--- src/rtl/sd_spi_responder.sv ---
// SD SPI-mode card-side responder: decodes 48-bit command frames,
// checks CRC7 and returns an R1 byte supplied by local logic.
module sd_spi_responder #(
  parameter int         NCR_MIN    = 1,
  parameter int         NCR_MAX    = 8,
  parameter bit         CRC_CHECK  = 1'b1,
  parameter logic [7:0] CRC_ERR_R1 = 8'h08
) (
  input  logic        clk,
  input  logic        rst,
  input  logic        sd_sck,
  input  logic        sd_cs_n,
  input  logic        sd_mosi,
  output logic        sd_miso,
  output logic        cmd_valid,
  output logic [5:0]  cmd_index,
  output logic [31:0] cmd_arg,
  output logic        crc_err,
  input  logic        resp_valid,
  input  logic [7:0]  resp_data,
  output logic        resp_taken,
  output logic        busy
);

  typedef enum logic [2:0] {
    IDLE, CMD, CHECK, WAIT, SEND
  } state_t;

  localparam logic [7:0] MIN8 = NCR_MIN[7:0];
  localparam logic [7:0] MAX8 = NCR_MAX[7:0];

  state_t      state;
  logic [1:0]  sck_q, cs_q, mosi_q;
  logic        sck_d;
  logic [47:0] sr;
  logic [5:0]  bit_cnt;
  logic [7:0]  fill_cnt;
  logic        armed, boundary, have;
  logic [7:0]  resp_q;

  logic sck_rise, sck_fall, cs_n, bit_in, frame_ok;

  function automatic logic [6:0] crc7(input logic [39:0] d);
    logic [6:0] c;
    logic       fb;
    c = 7'd0;
    for (int i = 39; i >= 0; i--) begin
      fb = c[6] ^ d[i];
      c  = {c[5:0], 1'b0};
      if (fb) c = c ^ 7'h09;
    end
    return c;
  endfunction

  assign sck_rise = sck_q[1] & ~sck_d;
  assign sck_fall = ~sck_q[1] & sck_d;
  assign cs_n     = cs_q[1];
  assign bit_in   = mosi_q[1];
  assign busy     = (state != IDLE);
  assign frame_ok = sr[0] &&
    (!CRC_CHECK || crc7(sr[47:8]) == sr[7:1]);

  always_ff @(posedge clk or posedge rst) begin
    if (rst) begin
      sck_q  <= 2'b00;
      cs_q   <= 2'b11;
      mosi_q <= 2'b11;
      sck_d  <= 1'b0;
    end else begin
      sck_q  <= {sck_q[0], sd_sck};
      cs_q   <= {cs_q[0], sd_cs_n};
      mosi_q <= {mosi_q[0], sd_mosi};
      sck_d  <= sck_q[1];
    end
  end

  always_ff @(posedge clk or posedge rst) begin
    if (rst) begin
      state      <= IDLE;
      sd_miso    <= 1'b1;
      cmd_valid  <= 1'b0;
      crc_err    <= 1'b0;
      resp_taken <= 1'b0;
      cmd_index  <= 6'd0;
      cmd_arg    <= 32'd0;
      sr         <= 48'd0;
      bit_cnt    <= 6'd0;
      fill_cnt   <= 8'd0;
      armed      <= 1'b0;
      boundary   <= 1'b0;
      have       <= 1'b0;
      resp_q     <= 8'hFF;
    end else begin
      cmd_valid  <= 1'b0;
      crc_err    <= 1'b0;
      resp_taken <= 1'b0;
      if (cs_n) begin
        state    <= IDLE;
        sd_miso  <= 1'b1;
        bit_cnt  <= 6'd0;
        fill_cnt <= 8'd0;
        armed    <= 1'b0;
        boundary <= 1'b0;
        have     <= 1'b0;
      end else begin
        unique case (state)
          IDLE: if (sck_rise) begin
            // bit-aligned hunt for the 0,1 start/transmission pair
            if (armed && bit_in) begin
              state   <= CMD;
              sr      <= {46'd0, 2'b01};
              bit_cnt <= 6'd2;
              armed   <= 1'b0;
            end else if (!bit_in) begin
              armed <= 1'b1;
            end
          end
          CMD: if (sck_rise) begin
            sr      <= {sr[46:0], bit_in};
            bit_cnt <= bit_cnt + 6'd1;
            if (bit_cnt == 6'd47) state <= CHECK;
          end
          CHECK: begin
            if (frame_ok) begin
              cmd_index <= sr[45:40];
              cmd_arg   <= sr[39:8];
              cmd_valid <= 1'b1;
              have      <= 1'b0;
            end else begin
              crc_err <= 1'b1;
              resp_q  <= CRC_ERR_R1;
              have    <= 1'b1;
            end
            bit_cnt  <= 6'd0;
            fill_cnt <= 8'd0;
            boundary <= 1'b0;
            state    <= WAIT;
          end
          WAIT: begin
            if (!have && resp_valid) begin
              resp_q     <= resp_data;
              have       <= 1'b1;
              resp_taken <= 1'b1;
            end
            if (sck_rise) begin
              if (bit_cnt == 6'd7) begin
                bit_cnt  <= 6'd0;
                fill_cnt <= fill_cnt + 8'd1;
                boundary <= 1'b1;
                if (fill_cnt + 8'd1 >= MAX8 && !have && !resp_valid)
                  state <= IDLE;
              end else begin
                bit_cnt <= bit_cnt + 6'd1;
              end
            end else if (sck_fall && boundary) begin
              boundary <= 1'b0;
              if (fill_cnt >= MIN8 && have) begin
                sd_miso <= resp_q[7];
                bit_cnt <= 6'd1;
                state   <= SEND;
              end
            end
          end
          SEND: if (sck_fall) begin
            if (bit_cnt == 6'd8) begin
              sd_miso <= 1'b1;
              bit_cnt <= 6'd0;
              state   <= IDLE;
            end else begin
              sd_miso <= resp_q[3'd7 - bit_cnt[2:0]];
              bit_cnt <= bit_cnt + 6'd1;
            end
          end
          default: state <= IDLE;
        endcase
      end
    end
  end

endmodule
--- config.mk ---
export PLATFORM = ihp-sg13g2
export DESIGN_NAME = sd_spi_responder
export DESIGN_NICKNAME = d
export VERILOG_FILES = /design/src/rtl/sd_spi_responder.sv
export SDC_FILE = /design/constraint.sdc
export NUM_CORES = 1
export LEC_CHECK = 0
export ABC_AREA = 1
export BUFFER_PORTS_ARGS = -buffer_cell sg13g2_buf_4
export CORE_ASPECT_RATIO = 1.4
export CORE_MARGIN = 22
export CORE_UTILIZATION = 60
export CTS_CLUSTER_DIAMETER = 60
export DETAILED_ROUTE_END_ITERATION = 10
export PLACE_DENSITY = 0.8
export SLEW_MARGIN = 15
export SYNTH_ARGS = -nofsm -noshare
export SYNTH_HDL_FRONTEND = slang
export SYNTH_SLANG_ARGS = --single-unit
--- constraint.sdc ---
create_clock -name clk -period 3.2 [get_ports clk]
set_input_delay 0.64 -clock clk [delete_from_list [all_inputs] [get_ports clk]]
set_output_delay 0.64 -clock clk [all_outputs]
set_load 0.1 [all_outputs]
==> run summary, run 1 <==
Tmin final = 2.86 ns
CTS sink cnt = 125
Clk pwr share = 0.414
Sw Share = 0.211
R2R Setup Slk = 0.34 ns
Drt first-iter violations = 443
Metal2 usage = 0.249
Die area = 38600 um^2
Largest net degree at the start of global routing = 17
Endpoints failing setup = 0
Synth unique cells = 26
WHS = 0.191 ns
Reg clk slew, reported paths = 0.02 ns
Slew Viols, Final = 0
PwrDens = 309 nW/um^2
Max-fanout violation count = 1
Tap Count = 0
Sequential Power Share = 0.463
GRT Residual Overflow = 0
Area grow syn2layout = 16.6%
Worst path slowest cell = dfrbpq_1
Cell Count, Final, Fillers Out = 1144
Crit path largest cell delay = 0.23 ns
Worst-Margin Slew = 0.649 ns
CTS Buffer Depth = 3
Inserted Diodes = 0
Final hold vios = 0
VDD IR-drop max = 0.0119 V
Leakage = 516 nW
Row Count = 47
CTS buffer count = 49
Sequential area share after synthesis = 0.442
Worst Reg-to-Reg Cells = 26
Critical Path End Type = flop
1st-pass router iterations = 6
Post-Place Cells = 1089
GRT Total Usage = 0.0905
Max-Slew Margin vs Limit = 0.741
Most Crowded Layer GR = Metal2
Post-DP HPWL = 19300 um
CTS tree = built
Final Cycle Share = 0.893
Failing checks = max-fanout violations
Via Count = 6854
Clock Latency Late Sink = 0.37 ns
Critical Path Source Type = flop
Vias/cell = 5.99
Layout net count = 1157
Routed WL = 25200 um
GP Congestion = 0.495
Cell mode on critical path = nand2_2
Unrepaired setup endpoints after global routing = no
Mapped Nets = 1024
Crit path DAT = 3.11 ns
H-tree levels = 5
Kind of critical path = flop to flop
Width of the die = 172 um
Sw Pwr = 1.05 mW
Hold depth = 0
CP Max Fanout = 7
Setup_tns = 0 ns
GR Metal4 Demand/Resource = 0.00104
Ports = 57
Port Buffer Count = 56
Share of cells above drive strength 1 = 0.183
Post-DP Area = 14600 um^2
WL/cell = 22.0 um
Number of global-route vias before repair = 6699
First-pass GRT wire length = 41000 um
ANT nets after route = 0
Metal3 Usage GRT = 0.124
Initial Utilization = 0.608
Mapped cell area = 13900 um^2
Comb pwr share = 0.123
DRC Markers = 0
Skew final = 0.0136 ns
Power Internal = 3.94 mW
Yosys warning count = 1
Hold Crit Class = flop to flop
Core footprint = 22800 um^2
Max-cap violation count = 0
Mapped Cells = 1010
Die height = 224 um
Root buf cell = buf_8
Fmax = 350 MHz
Post-Syn Area per Cell = 13.7 um^2
Outcome = complete, but fails checks
Post-route cell area = 16200 um^2
CP required = 3.45 ns
#FFs+latches synth = 125
Initial antenna violation count = 0
Util after Layout = 0.710
## through the flow
stage	power (mW)	worst slack, ns
finish	4.99	0.343
global route	5.17	0.00893
CTS	5.00	0.157
detailed placement	2.93	0.175
global placement	2.92	0.259
floorplan	2.80	0.213
## kinds of logic after synthesis
family | after synthesis | synth area share
compound gates | 86 | 0.0568
xor+xnor | 46 | 0.0482
buf+inv | 136 | 0.0771
flops | 125 | 0.442
simple gates | 617 | 0.376
## flip-flops by register name, summed over array words and instances, names as in the netlist
signal and count:
sr 48, cmd_arg 32, fill_cnt 8, resp_q 8
bit_cnt 6, cmd_index 6, state 3, cs_q 2
mosi_q 2, sck_q 2, armed 1, boundary 1
cmd_valid 1, crc_err 1, have 1, resp_taken 1
sck_d 1, sd_miso 1
## placed cells by master (no fill, tap or decap)
cell type,synthesis,final
a21oi_1,15,15
a22oi_1,4,4
and3_1,1,1
buf_1,25,58
buf_16,2,16
buf_2,3,10
buf_4,5,57
buf_8,8,33
dfrbpq_1,125,122
dfrbpq_2,0,3
inv_1,92,95
inv_2,1,1
nand2_1,281,281
nand2_2,86,86
nand2b_1,12,12
nand3_1,170,170
nand3b_1,3,3
nand4_1,5,5
nor2_1,41,41
nor2_2,2,2
nor2b_1,4,4
nor3_1,9,9
nor3_2,1,1
nor4_1,2,2
o21ai_1,67,67
xnor2_1,38,38
xor2_1,8,8
## synth_stat cells
cell type	n	share of area
nor3_2	1	0.0012
nand3_1	170	0.11
dfrbpq_1	125	0.44
nand4_1	5	0.0039
buf_2	3	0.0020
a22oi_1	4	0.0031
xnor2_1	38	0.040
nand2_2	86	0.068
inv_2	1	0.00052
inv_1	92	0.036
nor2_2	2	0.0016
xor2_1	8	0.0084
buf_1	25	0.013
nand3b_1	3	0.0028
a21oi_1	15	0.0098
and3_1	1	0.00092
nor2b_1	4	0.0026
o21ai_1	67	0.044
buf_4	5	0.0052
nand2_1	281	0.15
buf_16	2	0.0065
nor4_1	2	0.0016
nor3_1	9	0.0059
nor2_1	41	0.021
buf_8	8	0.014
nand2b_1	12	0.0079
## power by group through the flow
stage          sequential, mW  clock (mW)  combinational, mW
2_1_floorplan            2.33           0              0.468
3_3_place_gp             2.32           0              0.593
3_5_place_dp             2.33           0              0.604
4_1_cts                  2.31        2.08              0.608
5_1_grt                  2.32        2.16              0.683
6_report                 2.31        2.06              0.612
## area by class of cell
class                   count  area (um^2)
multi-input cells         749         6660
fillers                  1138         6610
flip-flops and latches    125         6130
clock buffers              49         1500
repair buffers            125         1340
inverters                  93          508
clock inverters             3         16.3
## worst max-delay path: cells and delay by family (launching register included)
kind	cells	cell delay [ns]
xor+xnor	5	0.84
buf+inv	4	0.41
flops	1	0.23
simple gates	17	1.27
## path summary, 6_finish.rpt
kind                                 from            to
worst max-delay path               sr[43]  cmd_index[5]
worst min-delay path            mosi_q[0]     mosi_q[1]
worst max register to register     sr[43]  cmd_index[5]
worst min register to register  mosi_q[0]     mosi_q[1]
max in group asynchronous             rst        sr[19]
min in group asynchronous             rst     resp_q[1]
## repair_timing
action,CTS,global route
gates resized for setup,0,10
endpoints found under the setup margin,0,43
hold buffers,0,0
setup buffers,0,3
## routing by layer
layer / share of wire / vias to the layer above / wire length, um
Metal5: 0 / - / 0
Metal4: 0.050 / 0 / 1260
Metal3: 0.38 / 196 / 9570
Metal2: 0.57 / 3041 / 14300
Metal1: - / 3617 / -
Power figures use the tool's default switching activity.
==> run 2: changes to the inputs <==
==> constraint.sdc (replaced) <==
create_clock -name clk -period 3 [get_ports clk]
set_input_delay 0.6 -clock clk [delete_from_list [all_inputs] [get_ports clk]]
set_output_delay 0.6 -clock clk [all_outputs]
set_load 0.1 [all_outputs]
==> run summary, run 2 (synthesized netlist as in run 1, its figures left out) <==
Biggest regs = sr x48, cmd_arg x32 (unchanged)
Worst path slowest cell = dfrbpq_2 (was dfrbpq_1)
Routed WL = 25600 um (was 25200 um)
Final hold vios = 0 (unchanged)
Width of the die = 172 um (unchanged)
Tmin final = 2.82 ns (was 2.86 ns)
Most common cell after layout, fill and taps aside = nand2_1 (unchanged)
GP Congestion = 0.493 (was 0.495)
Critical Path Source Type = flop (unchanged)
Leakage = 506 nW (was 516 nW)
Outcome = complete, but fails checks (unchanged)
ANT nets after route = 0 (unchanged)
R2R Setup Slk = 0.18 ns (was 0.34 ns)
Tap Count = 0 (unchanged)
Clock Latency Late Sink = 0.36 ns (was 0.37 ns)
Vias/cell = 6.01 (was 5.99)
First-pass GRT wire length = 41000 um (about the same)
Cell mode on critical path = nand2_2 (unchanged)
GRT Residual Overflow = 0 (unchanged)
DRT Metal2 WL = 14500 um (was 14300 um)
Pre-CTS setup slack = 0.0996 ns (was 0.175 ns)
Post-CTS Hold Fix Bufs = 0 (unchanged)
Share of cells above drive strength 1 = 0.197 (was 0.183)
Worst-Margin Slew = 0.365 ns (was 0.649 ns)
VDD IR-drop max = 0.00356 V (was 0.0119 V)
CP Max Fanout = 8 (was 7)
H-tree levels = 5 (unchanged)
1st-pass router iterations = 5 (was 6)
WHS = 0.190 ns (was 0.191 ns)
Port Buffer Count = 56 (unchanged)
Max-cap violation count = 0 (unchanged)
CTS buffer count = 49 (unchanged)
Setup_tns = 0 ns (unchanged)
PwrDens = 327 nW/um^2 (was 309 nW/um^2)
Max FFs per register = 48 (unchanged)
WL/cell = 22.0 um (about the same)
Kind of critical path = flop to flop (unchanged)
Initial Utilization = 0.608 (unchanged)
Number of global-route vias before repair = 6643 (was 6699)
Register with the most flip-flops = sr (unchanged)
DR WL Metal4 = 1320 um (was 1260 um)
Final Cycle Share = 0.939 (was 0.893)
CTS Buffer Depth = 3 (unchanged)
Area grow syn2layout = 18.3% (was 16.6%)
Post-DP HPWL = 19500 um (was 19300 um)
Fmax = 355 MHz (was 350 MHz)
Initial antenna violation count = 0 (unchanged)
Crit path largest cell delay = 0.20 ns (was 0.23 ns)
Slew Viols, Final = 0 (unchanged)
Critical Path End Type = flop (unchanged)
CTS sink cnt = 125 (unchanged)
Post-Place Cells = 1093 (was 1089)
Die area = 38600 um^2 (unchanged)
Root buf cell = buf_8 (unchanged)
Max-Slew Margin vs Limit = 0.854 (was 0.741)
Drt first-iter violations = 416 (was 443)
Reg clk slew, reported paths = 0.02 ns (about the same)
Skew final = 0.00790 ns (was 0.0136 ns)
CTS tree = built (unchanged)
Core footprint = 22800 um^2 (unchanged)
Endpoints failing setup = 0 (unchanged)
Final worst slack = 0.183 ns (was 0.343 ns)
Failing checks = max-fanout violations (unchanged)
Cell Count, Final, Fillers Out = 1160 (was 1144)
Layout net count = 1173 (was 1157)
DRC Markers = 0 (unchanged)
CP required = 3.24 ns (was 3.45 ns)
Inserted Diodes = 0 (unchanged)
Power Total = 5.35 mW (was 4.99 mW)
Commonest cells after routing, fill and taps aside = nand2_1, nand3_1, dfrbpq_1 (unchanged)
GRT Total Usage = 0.0901 (was 0.0905)
Hold Crit Class = flop to flop (unchanged)
Crit path DAT = 3.06 ns (was 3.11 ns)
Via Count = 6975 (was 6854)
Row Count = 47 (unchanged)
Die height = 224 um (unchanged)
Ports = 57 (unchanged)
Metal3 WL = 9780 um (was 9570 um)
Fill cell count = 1099 (was 1138)
Largest net degree at the start of global routing = 17 (unchanged)
Max-fanout violation count = 1 (unchanged)
## run 2: what timing repair did
item / CTS / global route
gates resized for setup: 0 / 36
endpoints found under the setup margin: 0 / 47
setup buffers: 0 / 15
## run 2: metal layers
| metal | global-route usage | vias to the layer above | share of wire |
|---|---|---|---|
| Metal5 | 0 | - | 0 |
| Metal4 | 0.00104 | 0 | 0.052 |
| Metal3 | 0.123 | 255 | 0.38 |
| Metal2 | 0.249 | 3069 | 0.57 |
| Metal1 | - | 3651 | - |
## run 2: per-stage QoR
stage | area (um^2) | utilization
global route | 16400 | 0.720
global placement | 14600 | 0.642
detailed placement | 14600 | 0.642
floorplan | 13900 | -
CTS | 16100 | 0.709
finish | 16400 | 0.720
## run 2: area by class of cell
type	count	area, um^2	share of cell area
clock inverter	3	16.3	0.000996
multi-input combinational	749	6700	0.408
timing repair buffer	141	1530	0.0935
clock buffer	49	1500	0.0917
inverter	93	508	0.0310
sequential	125	6140	0.374
## run 2: final timing paths
| kind | from | end | cells after the start |
|---|---|---|---|
| max reg2reg | sr[43] | cmd_arg[28] | 25 |
| min reg2reg | cs_q[0] | cs_q[1] | 0 |
| max in group asynchronous | rst | sr[8] | 5 |
| max | sr[43] | cmd_arg[28] | 25 |
| min in group asynchronous | rst | sr[29] | 2 |
| min | cs_q[0] | cs_q[1] | 0 |
## run 2: critical path, delay by kind of cell (launching register included)
family,cells,cell delay (ns)
simple gates,15,1.19
xor+xnor,6,0.98
buf+inv,4,0.34
flops,1,0.20
## run 2: report_power, final
part	total (mW)	internal, mW	switching, mW
sequential	2.47	2.41	0.0539
combinational	0.686	0.229	0.457
clock	2.20	1.58	0.623
==> run 3: changes to the inputs <==
--- a/config.mk
+++ b/config.mk
@@ -7,12 +7,14 @@
 export LEC_CHECK = 0
 export ABC_AREA = 1
 export BUFFER_PORTS_ARGS = -buffer_cell sg13g2_buf_4
+export CELL_PAD_IN_SITES_DETAIL_PLACEMENT = 0
+export CELL_PAD_IN_SITES_GLOBAL_PLACEMENT = 1
 export CORE_ASPECT_RATIO = 1.4
 export CORE_MARGIN = 22
-export CORE_UTILIZATION = 60
+export CORE_UTILIZATION = 48
 export CTS_CLUSTER_DIAMETER = 60
 export DETAILED_ROUTE_END_ITERATION = 10
-export PLACE_DENSITY = 0.8
+export PLACE_DENSITY = 0.82
 export SLEW_MARGIN = 15
 export SYNTH_ARGS = -nofsm -noshare
 export SYNTH_HDL_FRONTEND = slang
==> run summary, run 3 (synthesized netlist as in run 1, its figures left out) <==
VDD IR-drop max = 0.00574 V (was 0.00356 V)
Clk pwr share = 0.413 (was 0.411)
CTS buffer count = 49 (unchanged)
Max-fanout violation count = 1 (unchanged)
Layout net count = 1174 (was 1173)
Final Cycle Share = 0.912 (was 0.939)
Commonest cells after routing, fill and taps aside = nand2_1, nand3_1, dfrbpq_1 (unchanged)
Sw Pwr = 1.16 mW (was 1.13 mW)
Fill cell count = 1677 (was 1099)
Critical Path End Type = flop (unchanged)
Row Count = 53 (was 47)
Tmin final = 2.74 ns (was 2.82 ns)
Final worst slack = 0.264 ns (was 0.183 ns)
Clock Latency Late Sink = 0.36 ns (about the same)
Final hold vios = 0 (unchanged)
CTS tree = built (unchanged)
Via Count = 6776 (was 6975)
Vias/cell = 5.84 (was 6.01)
Largest net degree at the start of global routing = 17 (unchanged)
Root buf cell = buf_8 (unchanged)
Share of cells above drive strength 1 = 0.213 (was 0.197)
Number of global-route vias before repair = 6791 (was 6643)
Core footprint = 28700 um^2 (was 22800 um^2)
CTS Buffer Depth = 3 (unchanged)
Worst Reg-to-Reg Cells = 26 (was 25)
Power Total = 5.38 mW (was 5.35 mW)
PwrDens = 326 nW/um^2 (was 327 nW/um^2)
Most common cell after layout, fill and taps aside = nand2_1 (unchanged)
Cell Count, Final, Fillers Out = 1161 (was 1160)
Skew final = 0.00683 ns (was 0.00790 ns)
Area grow syn2layout = 18.9% (was 18.3%)
GRT Residual Overflow = 0 (unchanged)
Die area = 46000 um^2 (was 38600 um^2)
Sequential Power Share = 0.458 (was 0.460)
1st-pass router iterations = 4 (was 5)
Setup_tns = 0 ns (unchanged)
Hold Crit Class = flop to flop (unchanged)
DRT Metal2 WL = 15300 um (was 14500 um)
DRC Markers = 0 (unchanged)
Max-cap violation count = 0 (unchanged)
Worst r2r src = sr[43] (unchanged)
Die height = 245 um (was 224 um)
Crit path DAT = 2.98 ns (was 3.06 ns)
Port Buffer Count = 56 (unchanged)
CTS sink cnt = 125 (unchanged)
Post-Place Cells = 1099 (was 1093)
Endpoints failing setup = 0 (unchanged)
Post-route cell area = 16500 um^2 (was 16400 um^2)
Register with the most flip-flops = sr (unchanged)
CP Max Fanout = 8 (unchanged)
Comb pwr share = 0.128 (about the same)
CP required = 3.24 ns (about the same)
Routed WL = 26500 um (was 25600 um)
GRT Total Usage = 0.0781 (was 0.0901)
Inserted Diodes = 0 (unchanged)
Worst hold endpoint = cs_q[1] (unchanged)
ANT nets after route = 0 (unchanged)
Initial Utilization = 0.483 (was 0.608)
Critical Path Source Type = flop (unchanged)
WHS = 0.192 ns (was 0.190 ns)
R2R Path End = cmd_arg[10] (was cmd_arg[28])
Metal3 WL = 10500 um (was 9780 um)
Util after Layout = 0.575 (was 0.720)
Kind of critical path = flop to flop (unchanged)
Max-Slew Margin vs Limit = 0.797 (was 0.854)
Sw Share = 0.215 (was 0.212)
DR WL Metal4 = 677 um (was 1320 um)
Max FFs per register = 48 (unchanged)
Outcome = complete, but fails checks (unchanged)
Post-DP HPWL = 20800 um (was 19500 um)
Biggest regs = sr x48, cmd_arg x32 (unchanged)
HP Start = cs_q[0] (unchanged)
Pre-CTS setup slack = 0.121 ns (was 0.0996 ns)
Worst-Margin Slew = 0.510 ns (was 0.365 ns)
Tap Count = 0 (unchanged)
Initial antenna violation count = 0 (unchanged)
Post-DP Area = 14700 um^2 (was 14600 um^2)
Hold depth = 0 (unchanged)
R2R Setup Slk = 0.26 ns (was 0.18 ns)
Power Internal = 4.22 mW (about the same)
GP Congestion = 0.496 (was 0.493)
Failing checks = max-fanout violations (unchanged)
H-tree levels = 5 (unchanged)
Ports = 57 (unchanged)
Width of the die = 188 um (was 172 um)
Fmax = 365 MHz (was 355 MHz)
First-pass GRT wire length = 42600 um (was 41000 um)
Slew Viols, Final = 0 (unchanged)
WL/cell = 22.8 um (was 22.0 um)
Leakage = 847 nW (was 506 nW)
Reg clk slew, reported paths = 0.02 ns (about the same)
Drt first-iter violations = 282 (was 416)
## run 3: what timing repair did
action / CTS / global route
hold buffers: 0 / 0
hold endpoints to repair: 0 / 0
setup buffers: 0 / 11
gates resized for setup: 0 / 42
setup endpoints to repair: 0 / 48
## run 3: cell type report
class | count | area [um^2] | area share
timing repair buffer | 142 | 1540 | 0.0935
clock buffer | 49 | 1500 | 0.0913
sequential | 125 | 6130 | 0.372
clock inverter | 3 | 16.3 | 0.000991
multi-input combinational | 749 | 6770 | 0.411
inverter | 93 | 508 | 0.0308
## run 3: power groups by stage
stage | registers (mW) | logic [mW] | clock network [mW]
finish | 2.47 | 0.691 | 2.22
global route | 2.47 | 0.769 | 2.34
CTS | 2.47 | 0.685 | 2.24
detailed placement | 2.48 | 0.682 | 0
global placement | 2.48 | 0.682 | 0
floorplan | 2.48 | 0.500 | 0
## run 3: worst max path at each step
stage	to	from	slack, ns	cells after the start
after detailed placement	cmd_arg[10]	sr[45]	0.12	26
after CTS	cmd_arg[10]	sr[46]	0.08	26
after global routing	cmd_arg[8]	sr[43]	-0.005	30
final	cmd_arg[10]	sr[43]	0.26	26
after global placement	cmd_arg[8]	sr[46]	0.14	26
after floorplan	armed	rst	0.05	1
## run 3: worst max-delay path, cell delays in order, from the launching register on
cell,delay [ns]
dfrbpq_1,0.21
inv_1,0.06
nand2_1,0.07
nand2_2,0.09
nand2_2,0.06
nand2_2,0.10
xnor2_1,0.15
xnor2_1,0.17
nand2_2,0.09
nand2_2,0.06
xnor2_1,0.15
nand2_1,0.08
nand2_1,0.06
xnor2_1,0.09
buf_2,0.11
xnor2_1,0.11
buf_1,0.10
xor2_1,0.11
nand2_1,0.06
nand2_1,0.05
nand2_2,0.05
nor2_2,0.09
nand4_1,0.15
buf_4,0.15
buf_2,0.12
nand2_1,0.05
nand2_1,0.05
## run 3: per-layer routing
metal | vias up | global-route usage | part of all wire
Metal2 | 2998 | 0.213 | 0.58
Metal1 | 3656 | - | -
Metal5 | - | 0 | 0
Metal3 | 122 | 0.111 | 0.40
Metal4 | 0 | 0.000386 | 0.026
